This run uses the IHP SG13G2 PDK with a modified .lib file. The gates' delay, capacitance and power values were changed, so the results differ from those of the original IHP SG13G2. The other PDK files (.lef, .gds, wire RC) are unchanged.

## config.mk

```make
export PLATFORM = ihp-sg13g2
export DESIGN_NAME = axi_stream_packet_source
export DESIGN_NICKNAME = d
export VERILOG_FILES = /design/src/rtl/axi_stream_pkg.sv /design/src/rtl/axi_stream_pattern_gen.sv /design/src/rtl/axi_stream_packet_source.sv
export SDC_FILE = /design/constraint.sdc
export NUM_CORES = 1
export LEC_CHECK = 0
export BUFFER_PORTS_ARGS = -buffer_cell sg13g2_buf_2
export CAP_MARGIN = 10
export CELL_PAD_IN_SITES_DETAIL_PLACEMENT = 1
export CELL_PAD_IN_SITES_GLOBAL_PLACEMENT = 1
export CORE_UTILIZATION = 49
export DETAILED_ROUTE_END_ITERATION = 8
export LIB_FILES = /design/modified/sg13g2_stdcell_typ_1p20V_25C.lib
export PLACE_DENSITY = 0.85
export SYNTH_ARGS = -nofsm -noshare
export SYNTH_HDL_FRONTEND = slang
export SYNTH_SLANG_ARGS = --single-unit
```

## constraint.sdc

```tcl
create_clock -name clk -period 5.5 [get_ports clk]
set_clock_uncertainty 0.2 [all_clocks]
set_input_delay 0.825 -clock clk [delete_from_list [all_inputs] [get_ports clk]]
set_output_delay 0.825 -clock clk [all_outputs]
set_load 0.02 [all_outputs]
```

## src/rtl/axi_stream_pkg.sv

```systemverilog
// -----------------------------------------------------------------------------
// axi_stream_pkg
//   Shared definitions for the AXI-Stream packet source and any checker-side
//   pattern generator:
//     state_e    - packet source FSM encoding (IDLE, SEND)
//     last_keep  - final-beat TKEEP mask for a given (length mod byte width)
// -----------------------------------------------------------------------------
package axi_stream_pkg;

   typedef enum logic [0:0] {
      ST_IDLE = 1'b0,
      ST_SEND = 1'b1
   } state_e;

   // Upper bound on bytes per beat supported by last_keep.
   localparam int MAX_BYTE_WIDTH = 64;

   // Keep mask for the final beat: the low len_mod lanes are set, or every
   // lane of the beat when the packet fills the final beat exactly (len_mod 0).
   function automatic logic [MAX_BYTE_WIDTH-1:0] last_keep(input int len_mod,
                                                          input int byte_width);
      logic [MAX_BYTE_WIDTH-1:0] mask;
      mask = '0;
      for (int i = 0; i < MAX_BYTE_WIDTH; i++) begin
         if ((i < byte_width) && ((len_mod == 0) || (i < len_mod))) begin
            mask[i] = 1'b1;
         end
      end
      return mask;
   endfunction

endpackage

```

## src/rtl/axi_stream_pattern_gen.sv

```systemverilog
// -----------------------------------------------------------------------------
// axi_stream_pattern_gen
//   Combinational beat builder for the incrementing byte pattern. Given the
//   packet seed, the byte offset of the beat and the bytes still to send from
//   that offset, produces the beat payload, keep mask and last flag.
//   Lane i carries (seed + offset + i) mod 256; lanes beyond the packet end
//   are zero with keep cleared.
// Ports
//   seed_i       8             byte 0 value of the packet
//   offset_i     LEN_WIDTH+1   byte offset of this beat within the packet
//   remaining_i  LEN_WIDTH+1   bytes left from offset_i (>= 1 when used)
//   tdata_o      8*BYTE_WIDTH  beat payload
//   tkeep_o      BYTE_WIDTH    valid-byte mask
//   tlast_o      1             this beat ends the packet
// -----------------------------------------------------------------------------
module axi_stream_pattern_gen
   import axi_stream_pkg::*;
#(
   parameter int BYTE_WIDTH = 4,
   parameter int LEN_WIDTH  = 16
) (
   input  logic [7:0]              seed_i,
   input  logic [LEN_WIDTH:0]      offset_i,
   input  logic [LEN_WIDTH:0]      remaining_i,
   output logic [8*BYTE_WIDTH-1:0] tdata_o,
   output logic [BYTE_WIDTH-1:0]   tkeep_o,
   output logic                    tlast_o
);

   localparam logic [LEN_WIDTH:0] BW_L = (LEN_WIDTH + 1)'(BYTE_WIDTH);

   logic [MAX_BYTE_WIDTH-1:0] keep_full;
   logic [7:0]                base;

   // NOTE: every signal written in always_comb is given a value on every path
   // (defaults first), otherwise synthesis infers a latch to hold the old value.
   always_comb begin
      keep_full = '1;
      tdata_o   = '0;
      base      = seed_i + offset_i[7:0];
      tlast_o   = (remaining_i <= BW_L);

      if (tlast_o) begin
         // A full final beat is remainder 0, which last_keep maps to all ones.
         keep_full = last_keep((remaining_i == BW_L) ? 0 : int'(remaining_i),
                               BYTE_WIDTH);
      end
      tkeep_o = keep_full[BYTE_WIDTH-1:0];

      for (int i = 0; i < BYTE_WIDTH; i++) begin
         tdata_o[8*i +: 8] = tkeep_o[i] ? (base + 8'(i)) : 8'h00;
      end
   end

endmodule

```

## src/rtl/axi_stream_packet_source.sv

```systemverilog
// -----------------------------------------------------------------------------
// axi_stream_packet_source
//   AXI-Stream master that turns one packet command into a beat stream with an
//   incrementing byte pattern, TLAST on the final beat and a partial TKEEP/TSTRB
//   when the length is not a multiple of the beat width. All stream outputs are
//   registered; tvalid never depends on tready combinationally.
// Ports
//   clk, reset            single clock, synchronous active-high reset
//   cmd_valid/cmd_ready   command handshake (ready only while idle, not in reset)
//   cmd_len               packet length in bytes, 0 = dropped empty packet
//   cmd_seed              value of byte 0
//   cmd_id, cmd_dest      TID / TDEST for the whole packet
//   tvalid/tready         stream handshake
//   tdata, tkeep, tstrb   payload and byte masks (tstrb == tkeep)
//   tlast                 final beat of packet
//   tid, tdest            latched command side-band
//   tuser                 bit 0 flags the first beat, other bits zero
//   busy                  a packet is in flight
//   pkt_count             completed packets, wraps at 16 bits
// -----------------------------------------------------------------------------
module axi_stream_packet_source
   import axi_stream_pkg::*;
#(
   parameter int BYTE_WIDTH = 4,
   parameter int ID_WIDTH   = 1,
   parameter int DEST_WIDTH = 1,
   parameter int USER_WIDTH = 1,
   parameter int LEN_WIDTH  = 16
) (
   input  logic                    clk,
   input  logic                    reset,
   input  logic                    cmd_valid,
   output logic                    cmd_ready,
   input  logic [LEN_WIDTH-1:0]    cmd_len,
   input  logic [7:0]              cmd_seed,
   input  logic [ID_WIDTH-1:0]     cmd_id,
   input  logic [DEST_WIDTH-1:0]   cmd_dest,
   output logic                    tvalid,
   input  logic                    tready,
   output logic [8*BYTE_WIDTH-1:0] tdata,
   output logic [BYTE_WIDTH-1:0]   tstrb,
   output logic [BYTE_WIDTH-1:0]   tkeep,
   output logic                    tlast,
   output logic [ID_WIDTH-1:0]     tid,
   output logic [DEST_WIDTH-1:0]   tdest,
   output logic [USER_WIDTH-1:0]   tuser,
   output logic                    busy,
   output logic [15:0]             pkt_count
);

   localparam logic [LEN_WIDTH:0] BW_L = (LEN_WIDTH + 1)'(BYTE_WIDTH);

   state_e                  state_q;
   logic                    tvalid_q;
   logic [8*BYTE_WIDTH-1:0] tdata_q;
   logic [BYTE_WIDTH-1:0]   tkeep_q;
   logic                    tlast_q;
   logic [ID_WIDTH-1:0]     tid_q;
   logic [DEST_WIDTH-1:0]   tdest_q;
   logic [USER_WIDTH-1:0]   tuser_q;
   logic [15:0]             pkt_count_q;
   logic [7:0]              seed_q;
   // One bit wider than cmd_len so the offset past the last beat never wraps.
   logic [LEN_WIDTH:0]      len_q;
   logic [LEN_WIDTH:0]      offset_q;

   // Next beat to present: the first beat of an incoming command while idle,
   // otherwise the beat following the one currently on the bus.
   logic [7:0]              gen_seed;
   logic [LEN_WIDTH:0]      gen_offset;
   logic [LEN_WIDTH:0]      gen_remaining;
   logic [8*BYTE_WIDTH-1:0] beat_data_d;
   logic [BYTE_WIDTH-1:0]   beat_keep_d;
   logic                    beat_last_d;

   always_comb begin
      if (state_q == ST_IDLE) begin
         gen_seed      = cmd_seed;
         gen_offset    = '0;
         gen_remaining = {1'b0, cmd_len};
      end else begin
         gen_seed      = seed_q;
         gen_offset    = offset_q;
         gen_remaining = len_q - offset_q;
      end
   end

   axi_stream_pattern_gen #(
      .BYTE_WIDTH (BYTE_WIDTH),
      .LEN_WIDTH  (LEN_WIDTH)
   ) u_pattern_gen (
      .seed_i      (gen_seed),
      .offset_i    (gen_offset),
      .remaining_i (gen_remaining),
      .tdata_o     (beat_data_d),
      .tkeep_o     (beat_keep_d),
      .tlast_o     (beat_last_d)
   );

   // NOTE: state is updated with non-blocking assignments only, so every
   // register samples the pre-edge values and ordering inside the block is moot.
   always_ff @(posedge clk) begin
      if (reset) begin
         state_q     <= ST_IDLE;
         tvalid_q    <= 1'b0;
         tdata_q     <= '0;
         tkeep_q     <= '0;
         tlast_q     <= 1'b0;
         tid_q       <= '0;
         tdest_q     <= '0;
         tuser_q     <= '0;
         pkt_count_q <= '0;
         seed_q      <= '0;
         len_q       <= '0;
         offset_q    <= '0;
      end else begin
         case (state_q)
            ST_IDLE: begin
               // cmd_ready is high whenever idle out of reset; a zero-length
               // command completes the handshake and is simply discarded.
               if (cmd_valid && (cmd_len != '0)) begin
                  state_q  <= ST_SEND;
                  seed_q   <= cmd_seed;
                  len_q    <= {1'b0, cmd_len};
                  offset_q <= BW_L;
                  tid_q    <= cmd_id;
                  tdest_q  <= cmd_dest;
                  tvalid_q <= 1'b1;
                  tdata_q  <= beat_data_d;
                  tkeep_q  <= beat_keep_d;
                  tlast_q  <= beat_last_d;
                  tuser_q  <= USER_WIDTH'(1);
               end
            end

            ST_SEND: begin
               // tvalid is always high here; with tready low nothing changes.
               if (tready) begin
                  if (tlast_q) begin
                     state_q     <= ST_IDLE;
                     tvalid_q    <= 1'b0;
                     tdata_q     <= '0;
                     tkeep_q     <= '0;
                     tlast_q     <= 1'b0;
                     tid_q       <= '0;
                     tdest_q     <= '0;
                     tuser_q     <= '0;
                     pkt_count_q <= pkt_count_q + 16'd1;
                  end else begin
                     tdata_q  <= beat_data_d;
                     tkeep_q  <= beat_keep_d;
                     tlast_q  <= beat_last_d;
                     tuser_q  <= '0;
                     offset_q <= offset_q + BW_L;
                  end
               end
            end

            default: begin
               state_q  <= ST_IDLE;
               tvalid_q <= 1'b0;
            end
         endcase
      end
   end

   assign cmd_ready = (state_q == ST_IDLE) && !reset;
   assign busy      = (state_q != ST_IDLE);
   assign tvalid    = tvalid_q;
   assign tdata     = tdata_q;
   assign tkeep     = tkeep_q;
   assign tstrb     = tkeep_q;
   assign tlast     = tlast_q;
   assign tid       = tid_q;
   assign tdest     = tdest_q;
   assign tuser     = tuser_q;
   assign pkt_count = pkt_count_q;

endmodule

```

## ihp-sg13g2_excerpts/config.mk

```make
# From ihp-sg13g2/config.mk (excerpt)
# A value set with ?= is a default, which the design's own settings replace.
export DONT_USE_CELLS += \
sg13g2_lgcp_1 \
sg13g2_sighold \
sg13g2_slgcp_1 \
sg13g2_dfrbp_2
export MIN_ROUTING_LAYER    ?= Metal2
export MAX_ROUTING_LAYER    ?= Metal5
```

## ihp-sg13g2_excerpts/tech.lef

```lef
# From ihp-sg13g2/lef/sg13g2_tech.lef (excerpt)
LAYER Metal1
  TYPE ROUTING ;
  DIRECTION HORIZONTAL ;
  PITCH 0.42 ;
  WIDTH 0.16 ;
END Metal1
LAYER Metal2
  TYPE ROUTING ;
  DIRECTION VERTICAL ;
  PITCH 0.48 ;
  WIDTH 0.20 ;
END Metal2
LAYER Metal3
  TYPE ROUTING ;
  DIRECTION HORIZONTAL ;
  PITCH 0.42 ;
  WIDTH 0.20 ;
END Metal3
LAYER Metal4
  TYPE ROUTING ;
  DIRECTION VERTICAL ;
  PITCH 0.48 ;
  WIDTH 0.20 ;
END Metal4
LAYER Metal5
  TYPE ROUTING ;
  DIRECTION HORIZONTAL ;
  PITCH 0.42 ;
  WIDTH 0.20 ;
END Metal5
# From ihp-sg13g2/lef/sg13g2_stdcell.lef (excerpt)
SITE CoreSite
  CLASS CORE ;
  SIZE 0.48 BY 3.78 ;
END CoreSite
```

## ihp-sg13g2_excerpts/setRC.tcl

```tcl
# From ihp-sg13g2/setRC.tcl (excerpt)
# kohm/um and pF/um, for estimates until the routed wires are extracted.
set_layer_rc -layer Metal2 -resistance 2.53519E-03 -capacitance 1.69121E-04
set_layer_rc -layer Metal3 -resistance 1.54329E-03 -capacitance 1.82832E-04
set_layer_rc -layer Metal4 -resistance 6.31424E-04 -capacitance 1.66454E-04
set_layer_rc -layer Metal5 -resistance 6.84051E-04 -capacitance 8.57431E-05
set_wire_rc -signal -resistance 2.07259E-03 -capacitance 1.73072E-04
set_wire_rc -clock -resistance 2.48603E-03 -capacitance 1.44812E-04
```

## ihp-sg13g2_excerpts/modified/cells.lib

```liberty
/* modified .lib (not the original values) */
/* Excerpt of the modified library that the flow read. It holds, for a selection of cell families,
   the type with the most instances after synthesis of run 1. Some cells of the worst setup path
   after layout of run 1 are included. Some of that path's arcs have their delay table, with only
   the index points near the path's slews and loads. Where several tables fit an arc's edges, the
   slowest sets its delay; tables that set no delay on this path are left out. Further tables are
   examples, with their first few index points only. Everything else is left out. */
/* /design/modified/sg13g2_stdcell_typ_1p20V_25C.lib (modified) */
library (sg13g2_stdcell_typ_1p20V_25C) {
  delay_model : table_lookup;
  capacitive_load_unit (1,pf);
  leakage_power_unit : "1pW";
  time_unit : "1ns";
  voltage_unit : "1V";
  nom_voltage : 1.2;
  power_lut_template (POWER_7x7ds1) {
    variable_1 : input_transition_time;
    variable_2 : total_output_net_capacitance;
  }
  lu_table_template (TIMING_DELAY_7x7ds1) {
    variable_1 : input_net_transition;
    variable_2 : total_output_net_capacitance;
  }
  power_lut_template (passive_POWER_7x1ds1) {
    variable_1 : input_transition_time;
  }
  cell (sg13g2_a21o_2) {
    area : 14.5152;
    pin (X) {
      direction : "output";
      function : "((A1*A2)+B1)";
      timing () {
        related_pin : "A1";
        timing_sense : positive_unate;
        timing_type : combinational;
        when : "!B1";
        cell_rise (TIMING_DELAY_7x7ds1) {
          index_1 ("0.174, 0.3294, 0.6408");
          index_2 ("0.001, 0.0468");
          values ( \
            "0.211792, 0.322941", \
            "0.267614, 0.384178", \
            "0.346538, 0.472752" \
          );
        }
      }
    }
    pin (A1) {
      direction : "input";
      capacitance : 0.0034205;
    }
    pin (A2) {
      direction : "input";
      capacitance : 0.00341301;
    }
    pin (B1) {
      direction : "input";
      capacitance : 0.00324327;
    }
  }
  cell (sg13g2_a21oi_1) {
    area : 9.072;
    cell_leakage_power : 59.528;
    pin (Y) {
      direction : "output";
      function : "!((A1*A2)+B1)";
      internal_power () {
        related_pin : "B1";
        rise_power (POWER_7x7ds1) {
          index_1 ("0.0186, 0.0966");
          index_2 ("0.001, 0.0234, 0.039");
          values ( \
            "0.00308669, 0.00370255, 0.00364574", \
            "0.00300488, 0.00336001, 0.00342612" \
          );
        }
      }
    }
    pin (A1) {
      direction : "input";
      capacitance : 0.00355643;
    }
    pin (A2) {
      direction : "input";
      capacitance : 0.0035984;
    }
    pin (B1) {
      direction : "input";
      capacitance : 0.00339638;
    }
  }
  cell (sg13g2_and2_1) {
    area : 9.072;
    cell_leakage_power : 93.5748;
    pin (X) {
      direction : "output";
      function : "(A*B)";
      timing () {
        related_pin : "A";
        timing_sense : positive_unate;
        timing_type : combinational;
        cell_rise (TIMING_DELAY_7x7ds1) {
          index_1 ("0.0186, 0.0966, 0.174");
          index_2 ("0.001, 0.0234");
          values ( \
            "0.0828719, 0.168853", \
            "0.123109, 0.210306", \
            "0.149514, 0.237744" \
          );
        }
      }
    }
    pin (A) {
      direction : "input";
      capacitance : 0.00261884;
    }
    pin (B) {
      direction : "input";
      capacitance : 0.0026122;
    }
  }
  cell (sg13g2_buf_1) {
    area : 7.2576;
    cell_leakage_power : 121.349;
    pin (X) {
      direction : "output";
      function : "A";
      timing () {
        related_pin : "A";
        timing_sense : positive_unate;
        timing_type : combinational;
        cell_rise (TIMING_DELAY_7x7ds1) {
          index_1 ("0.0186, 0.0966, 0.174");
          index_2 ("0.0234, 0.039, 0.0648, 0.108");
          values ( \
            "0.147603, 0.20338, 0.295448, 0.44924", \
            "0.191012, 0.24688, 0.338803, 0.492831", \
            "0.218597, 0.274359, 0.366437, 0.520259" \
          );
        }
      }
    }
    pin (A) {
      direction : "input";
      capacitance : 0.00251236;
    }
  }
  cell (sg13g2_dfrbpq_1) {
    area : 48.9888;
    cell_leakage_power : 408.413;
    pin (Q) {
      direction : "output";
      function : "IQ";
      timing () {
        related_pin : "CLK";
        timing_sense : non_unate;
        timing_type : rising_edge;
        cell_fall (TIMING_DELAY_7x7ds1) {
          index_1 ("0.0186, 0.0966");
          index_2 ("0.001, 0.0234");
          values ( \
            "0.166628, 0.225847", \
            "0.207246, 0.266601" \
          );
        }
      }
    }
    pin (CLK) {
      direction : "input";
      capacitance : 0.00227114;
      internal_power () {
        rise_power (passive_POWER_7x1ds1) {
          index_1 ("0.0186, 0.0966");
          values ( \
            "0.0127038, 0.0122596" \
          );
        }
      }
    }
    pin (D) {
      direction : "input";
      capacitance : 0.00116409;
    }
    pin (RESET_B) {
      direction : "input";
      capacitance : 0.00417106;
    }
    ff (IQ,IQN) {
      clear : "RESET_B'";
      clocked_on : "CLK";
      next_state : "D";
    }
  }
  cell (sg13g2_inv_1) {
    area : 5.4432;
    cell_leakage_power : 49.7725;
    pin (Y) {
      direction : "output";
      function : "!(A)";
      timing () {
        related_pin : "A";
        timing_sense : negative_unate;
        timing_type : combinational;
        cell_rise (TIMING_DELAY_7x7ds1) {
          index_1 ("0.0186, 0.0966, 0.174");
          index_2 ("0.001, 0.0234, 0.039");
          values ( \
            "0.0220042, 0.0908397, 0.137107", \
            "0.0426217, 0.136296, 0.184406", \
            "0.0529215, 0.172302, 0.226024" \
          );
        }
      }
    }
    pin (A) {
      direction : "input";
      capacitance : 0.0030395;
    }
  }
  cell (sg13g2_mux2_1) {
    area : 18.144;
    cell_leakage_power : 189.681;
    pin (X) {
      direction : "output";
      function : "(!S*A0)+(S*A1)";
      timing () {
        related_pin : "A0";
        timing_sense : positive_unate;
        timing_type : combinational;
        cell_rise (TIMING_DELAY_7x7ds1) {
          index_1 ("0.0186, 0.0966, 0.174");
          index_2 ("0.001, 0.0234");
          values ( \
            "0.0886492, 0.167891", \
            "0.128499, 0.208114", \
            "0.155616, 0.236233" \
          );
        }
      }
    }
    pin (A0) {
      direction : "input";
      capacitance : 0.00269713;
    }
    pin (A1) {
      direction : "input";
      capacitance : 0.00279807;
    }
    pin (S) {
      direction : "input";
      capacitance : 0.0048988;
    }
  }
  cell (sg13g2_nand2_1) {
    area : 7.2576;
    cell_leakage_power : 67.4338;
    pin (Y) {
      direction : "output";
      function : "!(A*B)";
      internal_power () {
        related_pin : "B";
        rise_power (POWER_7x7ds1) {
          index_1 ("0.0186, 0.0966");
          index_2 ("0.001, 0.0234");
          values ( \
            "0.00289641, 0.00311548", \
            "0.00266989, 0.00291335" \
          );
        }
      }
    }
    pin (A) {
      direction : "input";
      capacitance : 0.00236646;
    }
    pin (B) {
      direction : "input";
      capacitance : 0.00244206;
    }
  }
  cell (sg13g2_nand4_1) {
    area : 10.8864;
    pin (Y) {
      direction : "output";
      function : "!(A*B*C*D)";
      timing () {
        related_pin : "B";
        timing_sense : negative_unate;
        timing_type : combinational;
        cell_fall (TIMING_DELAY_7x7ds1) {
          index_1 ("0.0966, 0.174");
          index_2 ("0.001, 0.0234, 0.039");
          values ( \
            "0.153425, 0.444336, 0.638571", \
            "0.182547, 0.49232, 0.687984" \
          );
        }
      }
    }
    pin (A) {
      direction : "input";
      capacitance : 0.00235424;
    }
    pin (B) {
      direction : "input";
      capacitance : 0.00246848;
    }
    pin (C) {
      direction : "input";
      capacitance : 0.00248384;
    }
    pin (D) {
      direction : "input";
      capacitance : 0.00245946;
    }
  }
  cell (sg13g2_nor2_1) {
    area : 7.2576;
    cell_leakage_power : 89.5574;
    pin (Y) {
      direction : "output";
      function : "!(A+B)";
    }
    pin (A) {
      direction : "input";
      capacitance : 0.00349678;
    }
    pin (B) {
      direction : "input";
      capacitance : 0.00335692;
    }
  }
  cell (sg13g2_nor4_2) {
    area : 21.7728;
    pin (Y) {
      direction : "output";
      function : "!(A+B+C+D)";
      timing () {
        related_pin : "C";
        timing_sense : negative_unate;
        timing_type : combinational;
        cell_rise (TIMING_DELAY_7x7ds1) {
          index_1 ("0.174, 0.3294");
          index_2 ("0.001, 0.0468, 0.078");
          values ( \
            "0.128458, 0.408579, 0.590113", \
            "0.150829, 0.456808, 0.640047" \
          );
        }
      }
    }
    pin (A) {
      direction : "input";
      capacitance : 0.00662271;
    }
    pin (B) {
      direction : "input";
      capacitance : 0.00657473;
    }
    pin (C) {
      direction : "input";
      capacitance : 0.00652287;
    }
    pin (D) {
      direction : "input";
      capacitance : 0.00636407;
    }
  }
  cell (sg13g2_o21ai_1) {
    area : 9.072;
    cell_leakage_power : 115.242;
    pin (Y) {
      direction : "output";
      function : "!((A1+A2)*B1)";
      timing () {
        related_pin : "A1";
        timing_sense : negative_unate;
        timing_type : combinational;
        cell_fall (TIMING_DELAY_7x7ds1) {
          index_1 ("0.3294, 0.6408");
          index_2 ("0.0234, 0.039");
          values ( \
            "0.366551, 0.475129", \
            "0.47298, 0.604611" \
          );
        }
      }
    }
    pin (A1) {
      direction : "input";
      capacitance : 0.00367499;
    }
    pin (A2) {
      direction : "input";
      capacitance : 0.00364125;
    }
    pin (B1) {
      direction : "input";
      capacitance : 0.0034985;
    }
  }
  cell (sg13g2_or2_1) {
    area : 9.072;
    cell_leakage_power : 78.1286;
    pin (X) {
      direction : "output";
      function : "(A+B)";
      timing () {
        related_pin : "A";
        timing_sense : positive_unate;
        timing_type : combinational;
        cell_rise (TIMING_DELAY_7x7ds1) {
          index_1 ("0.0186, 0.0966, 0.174");
          index_2 ("0.001, 0.0234");
          values ( \
            "0.0817317, 0.177394", \
            "0.135619, 0.232041", \
            "0.170371, 0.268053" \
          );
        }
      }
    }
    pin (A) {
      direction : "input";
      capacitance : 0.00278969;
    }
    pin (B) {
      direction : "input";
      capacitance : 0.00259575;
    }
  }
  cell (sg13g2_tiehi) {
    area : 7.2576;
    cell_leakage_power : 53.4208;
    pin (L_HI) {
      direction : "output";
      function : "1";
    }
  }
  cell (sg13g2_xnor2_1) {
    area : 14.5152;
    cell_leakage_power : 138.285;
    pin (Y) {
      direction : "output";
      function : "!(A^B)";
    }
    pin (A) {
      direction : "input";
      capacitance : 0.00573423;
    }
    pin (B) {
      direction : "input";
      capacitance : 0.00519008;
    }
  }
  cell (sg13g2_xor2_1) {
    area : 14.5152;
    pin (X) {
      direction : "output";
      function : "(A^B)";
      timing () {
        related_pin : "B";
        timing_sense : positive_unate;
        timing_type : combinational;
        when : "!A";
        cell_rise (TIMING_DELAY_7x7ds1) {
          index_1 ("0.174, 0.3294, 0.6408");
          index_2 ("0.001, 0.0234");
          values ( \
            "0.188653, 0.382142", \
            "0.235178, 0.429142", \
            "0.300635, 0.498434" \
          );
        }
      }
    }
    pin (A) {
      direction : "input";
      capacitance : 0.00586018;
    }
    pin (B) {
      direction : "input";
      capacitance : 0.00523832;
    }
  }
}
```

Results with the modified .lib:
The excerpt's cells in the synthesized netlist of run 1
Cells by type
  nand2_1: number 123, total area 892.7 um^2
  dfrbpq_1: number 97, total area 4751.9 um^2
  a21oi_1: number 66, total area 598.8 um^2
  o21ai_1: number 56, total area 508.0 um^2
  buf_1: number 56, total area 406.4 um^2
  nor2_1: number 53, total area 384.7 um^2
  xnor2_1: number 36, total area 522.5 um^2
  xor2_1: number 23, total area 333.8 um^2
  and2_1: number 20, total area 181.4 um^2
  inv_1: number 20, total area 108.9 um^2
  or2_1: number 11, total area 99.8 um^2
  nand4_1: number 8, total area 87.1 um^2
  mux2_1: number 4, total area 72.6 um^2
  nor4_2: number 1, total area 21.8 um^2
  a21o_2: number 1, total area 14.5 um^2
  tiehi: number 1, total area 7.3 um^2
  types not in the excerpt (17): number 214, total area 2370.7 um^2
  total: number 790, total area 11362.8 um^2

Slew, load and delay along the final worst setup path of run 1
Loads are pin plus wire capacitance. Wire resistance can move a delay away from a plain table lookup.
Start of the path
  path type: register to register
  clock arrival at the launching flip-flop: 0.4278 ns
Arcs
  dfrbpq_1: timing arc CLK to Q, edge in and out rise to fall, input wire delay 0.0000 ns, slew at the input 0.0423 ns, load capacitance 0.0205 pF, arc delay 0.2304 ns
  nand2b_2: timing arc A_N to Y, edge in and out fall to fall, input wire delay 0.0003 ns, slew at the input 0.0763 ns, load capacitance 0.0145 pF, arc delay 0.2262 ns
  a221oi_1: timing arc B2 to Y, edge in and out fall to rise, input wire delay 0.0001 ns, slew at the input 0.1176 ns, load capacitance 0.0263 pF, arc delay 0.5186 ns
  o21ai_1: timing arc A1 to Y, edge in and out rise to fall, input wire delay 0.0004 ns, slew at the input 0.5332 ns, load capacitance 0.0244 pF, arc delay 0.4438 ns
  a22oi_1: timing arc B2 to Y, edge in and out fall to rise, input wire delay 0.0005 ns, slew at the input 0.3167 ns, load capacitance 0.0080 pF, arc delay 0.2460 ns
  xor2_1: timing arc B to X, edge in and out rise to rise, input wire delay 0.0001 ns, slew at the input 0.1964 ns, load capacitance 0.0053 pF, arc delay 0.2322 ns
  nand4_1: timing arc B to Y, edge in and out rise to fall, input wire delay 0.0001 ns, slew at the input 0.1144 ns, load capacitance 0.0080 pF, arc delay 0.2523 ns
  nor4_2: timing arc C to Y, edge in and out fall to rise, input wire delay 0.0001 ns, slew at the input 0.2007 ns, load capacitance 0.0145 pF, arc delay 0.2162 ns
  a21o_2: timing arc A1 to X, edge in and out rise to rise, input wire delay 0.0004 ns, slew at the input 0.1862 ns, load capacitance 0.0340 pF, arc delay 0.2960 ns
  buf_1: timing arc A to X, edge in and out rise to rise, input wire delay 0.0012 ns, slew at the input 0.1210 ns, load capacitance 0.0310 pF, arc delay 0.2263 ns
  buf_1: timing arc A to X, edge in and out rise to rise, input wire delay 0.0008 ns, slew at the input 0.1694 ns, load capacitance 0.0393 pF, arc delay 0.2734 ns
  a221oi_1: timing arc B2 to Y, edge in and out rise to fall, input wire delay 0.0004 ns, slew at the input 0.2119 ns, load capacitance 0.0027 pF, arc delay 0.1634 ns
At the end point
  arrival: 3.7570 ns
  required time: 5.5434 ns
  slack: 1.7864 ns

Results with the modified .lib:
==> flow_summary.json, run 1 <==
{
  "hold_viol": 0,
  "postSynthAreaPerCell_um2": 14.4,
  "powerDensity_mw_per_mm2": 154,
  "final_cell_mix": "nand2_1 (123), dfrbpq_1 (97), tiehi (97), buf_2 (92), buf_1 (68)",
  "clock.fmax_mhz": 269,
  "grt-ovfl-total": 0,
  "cts_root_buffer": "buf_8",
  "ctsResizeCount": 0,
  "synth_top_cells_by_area": "dfrbpq_1 (42%), nand2_1 (7.9%), a21oi_1 (5.3%), xnor2_1 (4.6%), o21ai_1 (4.5%)",
  "synth_seq_cells": 97,
  "cts.sinks": 97,
  "drive_above_1_share_pct": 11.7,
  "gp_congestion": 0.543,
  "syn-cell-area_mm2": 0.0114,
  "p_leak_nw": 454,
  "required_ns": 5.54,
  "drv_fanout": 1,
  "slew_violations": 0,
  "seqPwrFrac_pct": 55.7,
  "ys_seq_area_share_pct": 41.8,
  "num-fill-cells": 1615,
  "drt-initial-drc-count": 482,
  "clockBufferDepth": 2,
  "cap_violations": 0,
  "port_buffers": 92,
  "core-area_mm2": 0.0224,
  "cts_tree": "done",
  "fin_crit_ns": 3.71,
  "syn_to_final_growth_pct": 19.4,
  "hold_class": "reg -> reg",
  "use_metal4_pct": 0,
  "drc": 0,
  "drt_first_pass_iters": 5,
  "cts_made_buffers": 17,
  "path_class": "reg -> reg",
  "placed_area_mm2": 0.0127,
  "grt_pass1_wl_um": 43200,
  "wl_um": 27000,
  "layout.nets": 1016,
  "track_usage_pct": 10.4,
  "busiest_layer": "Metal2",
  "final_common_cell": "nand2_1",
  "p_sw_uw": 380,
  "vias": 6055,
  "yosysTopAreaCell": "dfrbpq_1",
  "ant_nets": 0,
  "grt_pass1_vias": 6372,
  "violations": "max-fanout violations",
  "taps": 0,
  "clk_latency_ns": 0.43,
  "clkSlewWorstSetupHoldPaths_ns": 0.04,
  "tightestPinTransition_ns": 0.652,
  "antenna_found_initial": 0,
  "wl_per_cell_um": 27.0,
  "syn_inst": 790,
  "cts_hold_buffers": 0,
  "start_kind": "flip-flop",
  "rows": 39,
  "vdd_drop_max_mv": 3.84,
  "die_w_um": 187,
  "h-tree-depth": 4,
  "place_hpwl_um": 21600,
  "clockPowerShare_pct": 32.6,
  "cp-end-kind": "flip-flop",
  "worstPathMaxFanout": 6,
  "grt_max_degree": 17,
  "status": "finished, violations left",
  "fin_area_mm2": 0.0136,
  "synth_cell_types": 33,
  "cts_setup_buffers": 0,
  "arrival_ns": 3.76,
  "p_int_mw": 1.71,
  "dieArea_mm2": 0.0351,
  "finalSetupViolCount": 0,
  "slew_headroom_pct": 74.0,
  "use_metal3_pct": 15.3,
  "switching_share_pct": 18.2,
  "synth_top_area_share_pct": 41.8,
  "p_comb_share_pct": 11.7,
  "hold_slack_ns": 0.156,
  "viasPerCell": 6.06,
  "n_antenna_cell": 0,
  "start_util_pct": 50.8,
  "fin_tns_setup_ns": 0,
  "metal2_usage_pct": 27.9,
  "die_height_um": 187,
  "io_pins": 93,
  "yosys_warnings": 1,
  "rsz0062_at_grt": "false",
  "fin_crit_sh_pct": 67.5
}
kinds of logic (layout without fill, tap and decap cells):
family | count (synthesis) | in the layout | share of synthesized area [%]
flip-flops | 97 | 97 | 41.8
XOR/XNOR | 59 | 59 | 7.54
other | 1 | 97 | 0.0639
AND/OR/NAND/NOR | 367 | 367 | 27.9
multiplexers | 4 | 4 | 0.639
AO/OA/AOI/OAI | 178 | 178 | 16.1
buffers and inverters | 84 | 197 | 5.94
per-layer routing:
| layer | part of all wire, % | vias up | routed length, um |
|---|---|---|---|
| Metal5 | 0.063 | - | 17 |
| Metal4 | 2.5 | 2 | 665 |
| Metal3 | 41 | 127 | 11100 |
| Metal2 | 56 | 2851 | 15200 |
| Metal1 | - | 3075 | - |
final timing paths:
check                         startpoint                endpoint  slack [ns]  cells after the start
setup / recovery   len_q[3]$_SDFFE_PP0P_  tdata[22]$_SDFFE_PP0P_        1.79                     11
setup reg to reg   len_q[3]$_SDFFE_PP0P_  tdata[22]$_SDFFE_PP0P_        1.79                     11
hold reg to reg   tdata[25]$_SDFFE_PP0P_  tdata[25]$_SDFFE_PP0P_        0.16                      2
hold / removal    tdata[25]$_SDFFE_PP0P_  tdata[25]$_SDFFE_PP0P_        0.16                      2
registers in the layout (all words and copies together), names as in the netlist:
| register | cells |
|---|---|
| busy | 1 |
| len_q | 16 |
| offset_q | 15 |
| pkt_count | 16 |
| seed_q | 8 |
| tdata | 32 |
| tdest | 1 |
| tid | 1 |
| tkeep | 4 |
| tlast | 1 |
| tuser | 1 |
| tvalid | 1 |
cell usage after synthesis:
library cell	count
buf_16	2
mux2_1	4
nor4_2	1
buf_2	5
a22oi_1	20
nand4_1	8
buf_8	1
dfrbpq_1	97
inv_1	20
o21ai_1	56
or3_1	7
a21o_1	7
nor2_1	53
nand2b_1	35
a21o_2	1
a21oi_1	66
or2_1	11
buf_1	56
and3_1	4
nor4_1	13
nand3_1	23
a21oi_2	4
nor2b_1	37
xor2_1	23
and2_1	20
nand2_1	123
nand2b_2	2
nand3b_1	3
a221oi_1	24
xnor2_1	36
nor3_1	19
and4_1	8
tiehi	1
metrics by stage:
| step | cells | power (mW) | util, % | setup WS (ns) |
|---|---|---|---|---|
| after floorplan | 886 | 1.34 | - | 2.40 |
| after global placement | 967 | 1.41 | 56.9 | 1.76 |
| after detailed placement | 967 | 1.42 | 56.9 | 1.49 |
| after CTS | 999 | 2.10 | 60.7 | 1.82 |
| after global routing | 999 | 2.16 | 60.7 | 1.46 |
| final | 999 | 2.09 | 60.7 | 1.79 |
worst max-delay path: stages, from the launching register on:
cell and delay (ns):
dfrbpq_1 0.23, nand2b_2 0.23, a221oi_1 0.52, o21ai_1 0.44, a22oi_1 0.25, xor2_1 0.23, nand4_1 0.25, nor4_2 0.22
a21o_2 0.30, buf_1 0.23, buf_1 0.27, a221oi_1 0.16
power by group through the flow:
stage | registers, mW | clock network (mW) | logic, mW
5_1_grt | 1.17 | 0.722 | 0.267
3_3_place_gp | 1.18 | 0 | 0.231
4_1_cts | 1.16 | 0.693 | 0.242
2_1_floorplan | 1.19 | 0 | 0.157
3_5_place_dp | 1.18 | 0 | 0.239
6_report | 1.16 | 0.682 | 0.245
cell type report:
class	instances	area, um2	share of cell area (%)
multi-input combinational	608	5930	43.7
sequential	97	4750	35.0
timing repair buffer	145	1220	8.98
clock buffer	32	858	6.32
tie	97	704	5.19
inverter	20	109	0.802
Power figures use the tool's default switching activity.
==> run 2, diff against run 1 <==
CORE_UTILIZATION = 46   (was 49)
PLACE_DENSITY = 0.81   (was 0.85)
clock period = 3.6 ns   (was 5.5 ns; I/O delays follow)
Results with the modified .lib:
==> flow_summary.json, run 2 (same netlist as run 1, synthesis figures left out) <==
{
  "io_pins": 93,
  "h-tree-depth": 4,
  "cts_hold_buffers": 0,
  "clock.fmax_mhz": 304,
  "viasPerCell": 5.97,
  "taps": 0,
  "tightestPinTransition_ns": 0.561,
  "start_kind": "flip-flop",
  "critical_path.top_delay_family": "compound AO/OA/AOI/OAI gates",
  "drc": 0,
  "drt-initial-drc-count": 393,
  "rsz0062_at_grt": "false",
  "drt_first_pass_iters": 5,
  "power_mw": 3.20,
  "path_buf_inv": 1,
  "crit_path_end": "tdata[29]$_SDFFE_PP0P_",
  "grt_pass1_vias": 6218,
  "worstReg2RegEnd": "tdata[29]$_SDFFE_PP0P_",
  "clockBufferDepth": 2,
  "dieArea_mm2": 0.0369,
  "final_cell_mix": "nand2_1 (123), dfrbpq_1 (97), tiehi (97), buf_2 (96), buf_1 (77)",
  "port_buffers": 92,
  "ant_nets": 0,
  "final_common_cell": "nand2_1",
  "drive_above_1_share_pct": 12.1,
  "place_hpwl_um": 22000,
  "clkSlewWorstSetupHoldPaths_ns": 0.04,
  "drv_fanout": 1,
  "largest_reg_flops": 32,
  "fin_crit_sh_pct": 91.5,
  "arrival_ns": 3.36,
  "slew_violations": 0,
  "numPlacedInstances": 975,
  "cp-end-kind": "flip-flop",
  "gp_congestion": 0.527,
  "critPathSlowestCell": "a221oi_1",
  "cts.sinks": 97,
  "status": "finished, violations left",
  "violations": "max-fanout violations",
  "wl_um": 27400,
  "fin_crit_ns": 3.29,
  "ff2ff_path_depth": 10,
  "slew_headroom_pct": 77.6,
  "worstPathMaxFanout": 8,
  "die_w_um": 192,
  "vdd_drop_max_mv": 4.06,
  "cap_violations": 0,
  "track_usage_pct": 10.2,
  "regToRegStartpoint": "len_q[2]$_SDFFE_PP0P_",
  "die_height_um": 192,
  "rows": 41,
  "vias": 6038,
  "crit_top_cell": "o21ai_1",
  "syn_to_final_growth_pct": 20.4,
  "finalWorstSetupSlack_ns": 0.306,
  "hold_viol": 0,
  "grt-ovfl-total": 0,
  "clk_latency_ns": 0.42,
  "grt_pass1_wl_um": 43400,
  "startpoint": "len_q[2]$_SDFFE_PP0P_",
  "slowest_delay_ns": 0.38,
  "cts_root_buffer": "buf_8",
  "fin_cells": 1012,
  "grt_max_degree": 17,
  "path_class": "reg -> reg",
  "core-area_mm2": 0.0243,
  "required_ns": 3.67,
  "cts_tree": "done",
  "worst-path-stages": 10,
  "layout.nets": 1029,
  "r2r_slack_ns": 0.31,
  "hold_class": "reg -> reg",
  "n_antenna_cell": 0,
  "dp_slack_ns": -0.320,
  "p_leak_nw": 563,
  "cts_made_buffers": 17,
  "fin_tns_setup_ns": 0,
  "antenna_found_initial": 0,
  "finalSetupViolCount": 0,
  "powerDensity_mw_per_mm2": 234,
  "wl_per_cell_um": 27.1,
  "start_util_pct": 46.9,
  "finish.utilization_pct": 56.4,
  "crit_chain": "nand2b_2 -> a221oi_1 -> o21ai_1 -> a22oi_1 -> xor2_1 -> nand4_1 -> nor4_2 -> a21o_2 -> buf_1 -> o21ai_1"
}
-- run 2: changes by cell type in the layout (fill, tap and decap cells not counted), sizes merged --
cell and delta:
buf +13
-- run 2: where the power goes --
group          internal [mW]  switching (mW)  total [mW]
clock network          0.707           0.339        1.05
logic                  0.160           0.220       0.380
registers               1.75          0.0296        1.78
total                   2.62           0.588        3.20
-- run 2: layer usage --
metal	vias to the layer above	GRT usage (%)	routed length, um
Metal5	-	0	21
Metal2	2799	26.4	14900
Metal3	131	15.3	11600
Metal4	4	0.169	895
Metal1	3104	-	-
-- run 2: worst min path at each step --
| stage | from | end | depth (start not counted) |
|---|---|---|---|
| after global routing | cmd_len[4] | len_q[4]$_SDFFE_PP0P_ | 3 |
| after floorplan | offset_q[15]$_SDFFE_PP0P_ | offset_q[15]$_SDFFE_PP0P_ | 2 |
| final | tdata[1]$_SDFFE_PP0P_ | tdata[1]$_SDFFE_PP0P_ | 2 |
| after CTS | tdata[1]$_SDFFE_PP0P_ | tdata[1]$_SDFFE_PP0P_ | 2 |
| after detailed placement | tdata[1]$_SDFFE_PP0P_ | tdata[1]$_SDFFE_PP0P_ | 2 |
| after global placement | tdata[1]$_SDFFE_PP0P_ | tdata[1]$_SDFFE_PP0P_ | 2 |
-- run 2: layout make-up --
cell class                      count  area [um2]
Multi-Input combinational cell    608        5930
Inverter                           20         109
Tie cell                           97         704
Sequential cell                    97        4750
Timing Repair Buffer              158        1320
Clock buffer                       32         858
Fill cell                        1746       10600
-- run 2: what timing repair did --
action,in CTS,in global routing
setup endpoints to repair,0,30
gates resized for setup,0,1
setup buffers,0,5
endpoints found under the hold margin,0,0
-- run 2: stage by stage --
step	instance area (um2)	hold slack, ns
2_1_floorplan	12100	0.152
3_3_place_gp	12800	0.121
5_1_grt	13700	0.158
4_1_cts	13600	0.148
3_5_place_dp	12800	0.134
6_report	13700	0.148
-- run 2: worst min-delay path, delay by kind of cell, from the launching register on --
family,cells,cell delay [ns]
and+or+nand+nor,2,0.10
DFF,1,0.20
==> run 3, diff against run 2 <==
ABC_AREA = 1   (was unset)
CORE_UTILIZATION = 44   (was 46)
PLACE_DENSITY = 0.79   (was 0.81)
Results with the modified .lib:
==> flow_summary.json, run 3 <==
{
  "place_hpwl_um": 19300,
  "regToRegStartpoint": "offset_q[4]$_SDFFE_PP0P_",
  "start_util_pct": 45.2,
  "rows": 40,
  "ys_seq_area_share_pct": 45.1,
  "clkSlewWorstSetupHoldPaths_ns": 0.04,
  "use_metal3_pct": 13.4,
  "h-tree-depth": 4,
  "yosysTopAreaCell": "dfrbpq_1",
  "synth_seq_cells": 97,
  "gp_congestion": 0.495,
  "use_metal4_pct": 0,
  "syn_to_final_growth_pct": 22.6,
  "path_class": "reg -> reg",
  "synth_top_cells_by_area": "dfrbpq_1 (45%), nor2_1 (14%), nor2b_1 (9.6%), inv_1 (5.5%), nor3_1 (5.3%)",
  "required_ns": 3.70,
  "path_buf_inv": 2,
  "track_usage_pct": 9.10,
  "io_pins": 93,
  "synth_top_area_share_pct": 45.1,
  "power_mw": 3.27,
  "clock.fmax_mhz": 307,
  "dieArea_mm2": 0.0360,
  "finish.utilization_pct": 55.4,
  "taps": 0,
  "cts.sinks": 97,
  "rsz0062_at_grt": "false",
  "final_cell_mix": "nor2_1 (205), nor2b_1 (111), inv_1 (107), dfrbpq_1 (97), tiehi (97)",
  "startpoint": "offset_q[4]$_SDFFE_PP0P_",
  "critPathSlowestCell": "dfrbpq_1",
  "clk_latency_ns": 0.42,
  "port_buffers": 92,
  "grt_pass1_vias": 5698,
  "cts_tree": "done",
  "fin_crit_sh_pct": 90.5,
  "die_height_um": 190,
  "postSynthAreaPerCell_um2": 13.2,
  "ant_nets": 0,
  "metal2_usage_pct": 24.2,
  "fin_tns_setup_ns": 0,
  "critical_path.top_delay_family": "simple AND/OR/NAND/NOR gates",
  "drive_above_1_share_pct": 14.6,
  "tightestPinTransition_ns": 0.527,
  "drv_fanout": 1,
  "grt_max_degree": 17,
  "vias": 5374,
  "final_common_cell": "nor2_1",
  "cts_root_buffer": "buf_8",
  "violations": "max-fanout violations",
  "antenna_found_initial": 0,
  "syn_inst": 795,
  "hold_viol": 0,
  "synth_cell_types": 32,
  "min-delay-start": "pkt_count[10]$_SDFFE_PP0P_",
  "wl_um": 23700,
  "layout.nets": 1041,
  "cts_setup_buffers": 0,
  "grt-ovfl-total": 0,
  "slew_violations": 0,
  "slowest_delay_ns": 0.27,
  "worstPathMaxFanout": 8,
  "finalSetupViolCount": 0,
  "core-area_mm2": 0.0233,
  "busiest_layer": "Metal2",
  "die_w_um": 190,
  "drt-initial-drc-count": 232,
  "hold_class": "reg -> reg",
  "cts_made_buffers": 17,
  "p_leak_nw": 557,
  "largest_reg_flops": 32,
  "clockBufferDepth": 2,
  "drt_first_pass_iters": 4,
  "cap_violations": 0,
  "n_antenna_cell": 0,
  "slew_headroom_pct": 79.0,
  "start_kind": "flip-flop",
  "crit_top_cell": "nor2b_1",
  "syn-cell-area_mm2": 0.0105,
  "yosysMostFrequentCell": "nor2_1",
  "yosys_warnings": 1,
  "powerDensity_mw_per_mm2": 253,
  "arrival_ns": 3.35,
  "synth_flop_cell": "dfrbpq_1",
  "fin_crit_ns": 3.26,
  "synthTopCellsByCount": "nor2_1 (205), nor2b_1 (111), inv_1 (107)",
  "viasPerCell": 5.25,
  "drc": 0,
  "status": "finished, violations left",
  "wl_per_cell_um": 23.1,
  "cp-end-kind": "flip-flop",
  "vdd_drop_max_mv": 8.80,
  "grt_pass1_wl_um": 37900
}
## run 3: changes by cell type after synthesis, sizes merged, moves of 14 or more
cell and delta:
nor2b +81, a221oi -22, nand3 -20, nor2 +156
xor2 -14, nand2b -35, a21oi -25, xnor2 -22
buf -35, nand2 -72, nor3 +45, inv +96
o21ai -37, and2 -18
## run 3: through the flow
step,worst slack [ns],cell area [um2],std cells,hold WS (ns)
global route,0.00486,12900,1024,0.140
floorplan,0.734,11200,891,0.116
detailed placement,0.288,12000,992,0.137
CTS,0.260,12900,1024,0.138
finish,0.341,12900,1024,0.144
global placement,0.415,12000,992,0.130
## run 3: cell families (layout without fill, tap and decap cells)
logic type                count (synthesis)  in the layout  share of synthesized area (%)
buffers and inverters                   145            278                           8.93
other                                     1             97                         0.0690
DFF                                      97             97                           45.1
AOI/OAI and AO/OA                        73             73                           6.62
and+or+nand+nor                         455            455                           35.9
xor gates and xnor gates                 23             23                           3.17
muxes                                     1              1                          0.172
## run 3: where the power goes
part           internal [mW]  total [mW]  switching (mW)
registers               1.75        1.78          0.0226
clock network          0.708        1.05           0.342
logic                  0.201       0.438           0.238
## run 3: final cells by class
class	instances	area (um2)
multi-input combinational	552	4830
sequential	97	4750
tie	97	704
inverter	116	648
timing repair buffer	130	1110
fill	1747	10400
clock buffer	32	858
## run 3: tightest hold or removal path: stages (launching register included)
cell and delay [ns]:
dfrbpq_1 0.21, nor2_1 0.07, nor3_1 0.04
## run 3: metal layers
layer,vias up,routed length (um)
Metal2,2414,13600
Metal4,0,423
Metal5,-,0
Metal3,82,9670
Metal1,2878,-
## run 3: worst paths after layout
| check | endpoint | slack, ns | cells after the start |
|---|---|---|---|
| worst min register to register | pkt_count[10]$_SDFFE_PP0P_ | 0.14 | 2 |
| worst max register to register | tdata[9]$_SDFFE_PP0P_ | 0.34 | 26 |
| worst min-delay path | pkt_count[10]$_SDFFE_PP0P_ | 0.14 | 2 |
| worst max-delay path | tdata[9]$_SDFFE_PP0P_ | 0.34 | 26 |
## run 3: what timing repair did
action	CTS	global route
hold buffers	0	0
gates resized for setup	0	1
hold endpoints to repair	0	0
setup endpoints to repair	0	1
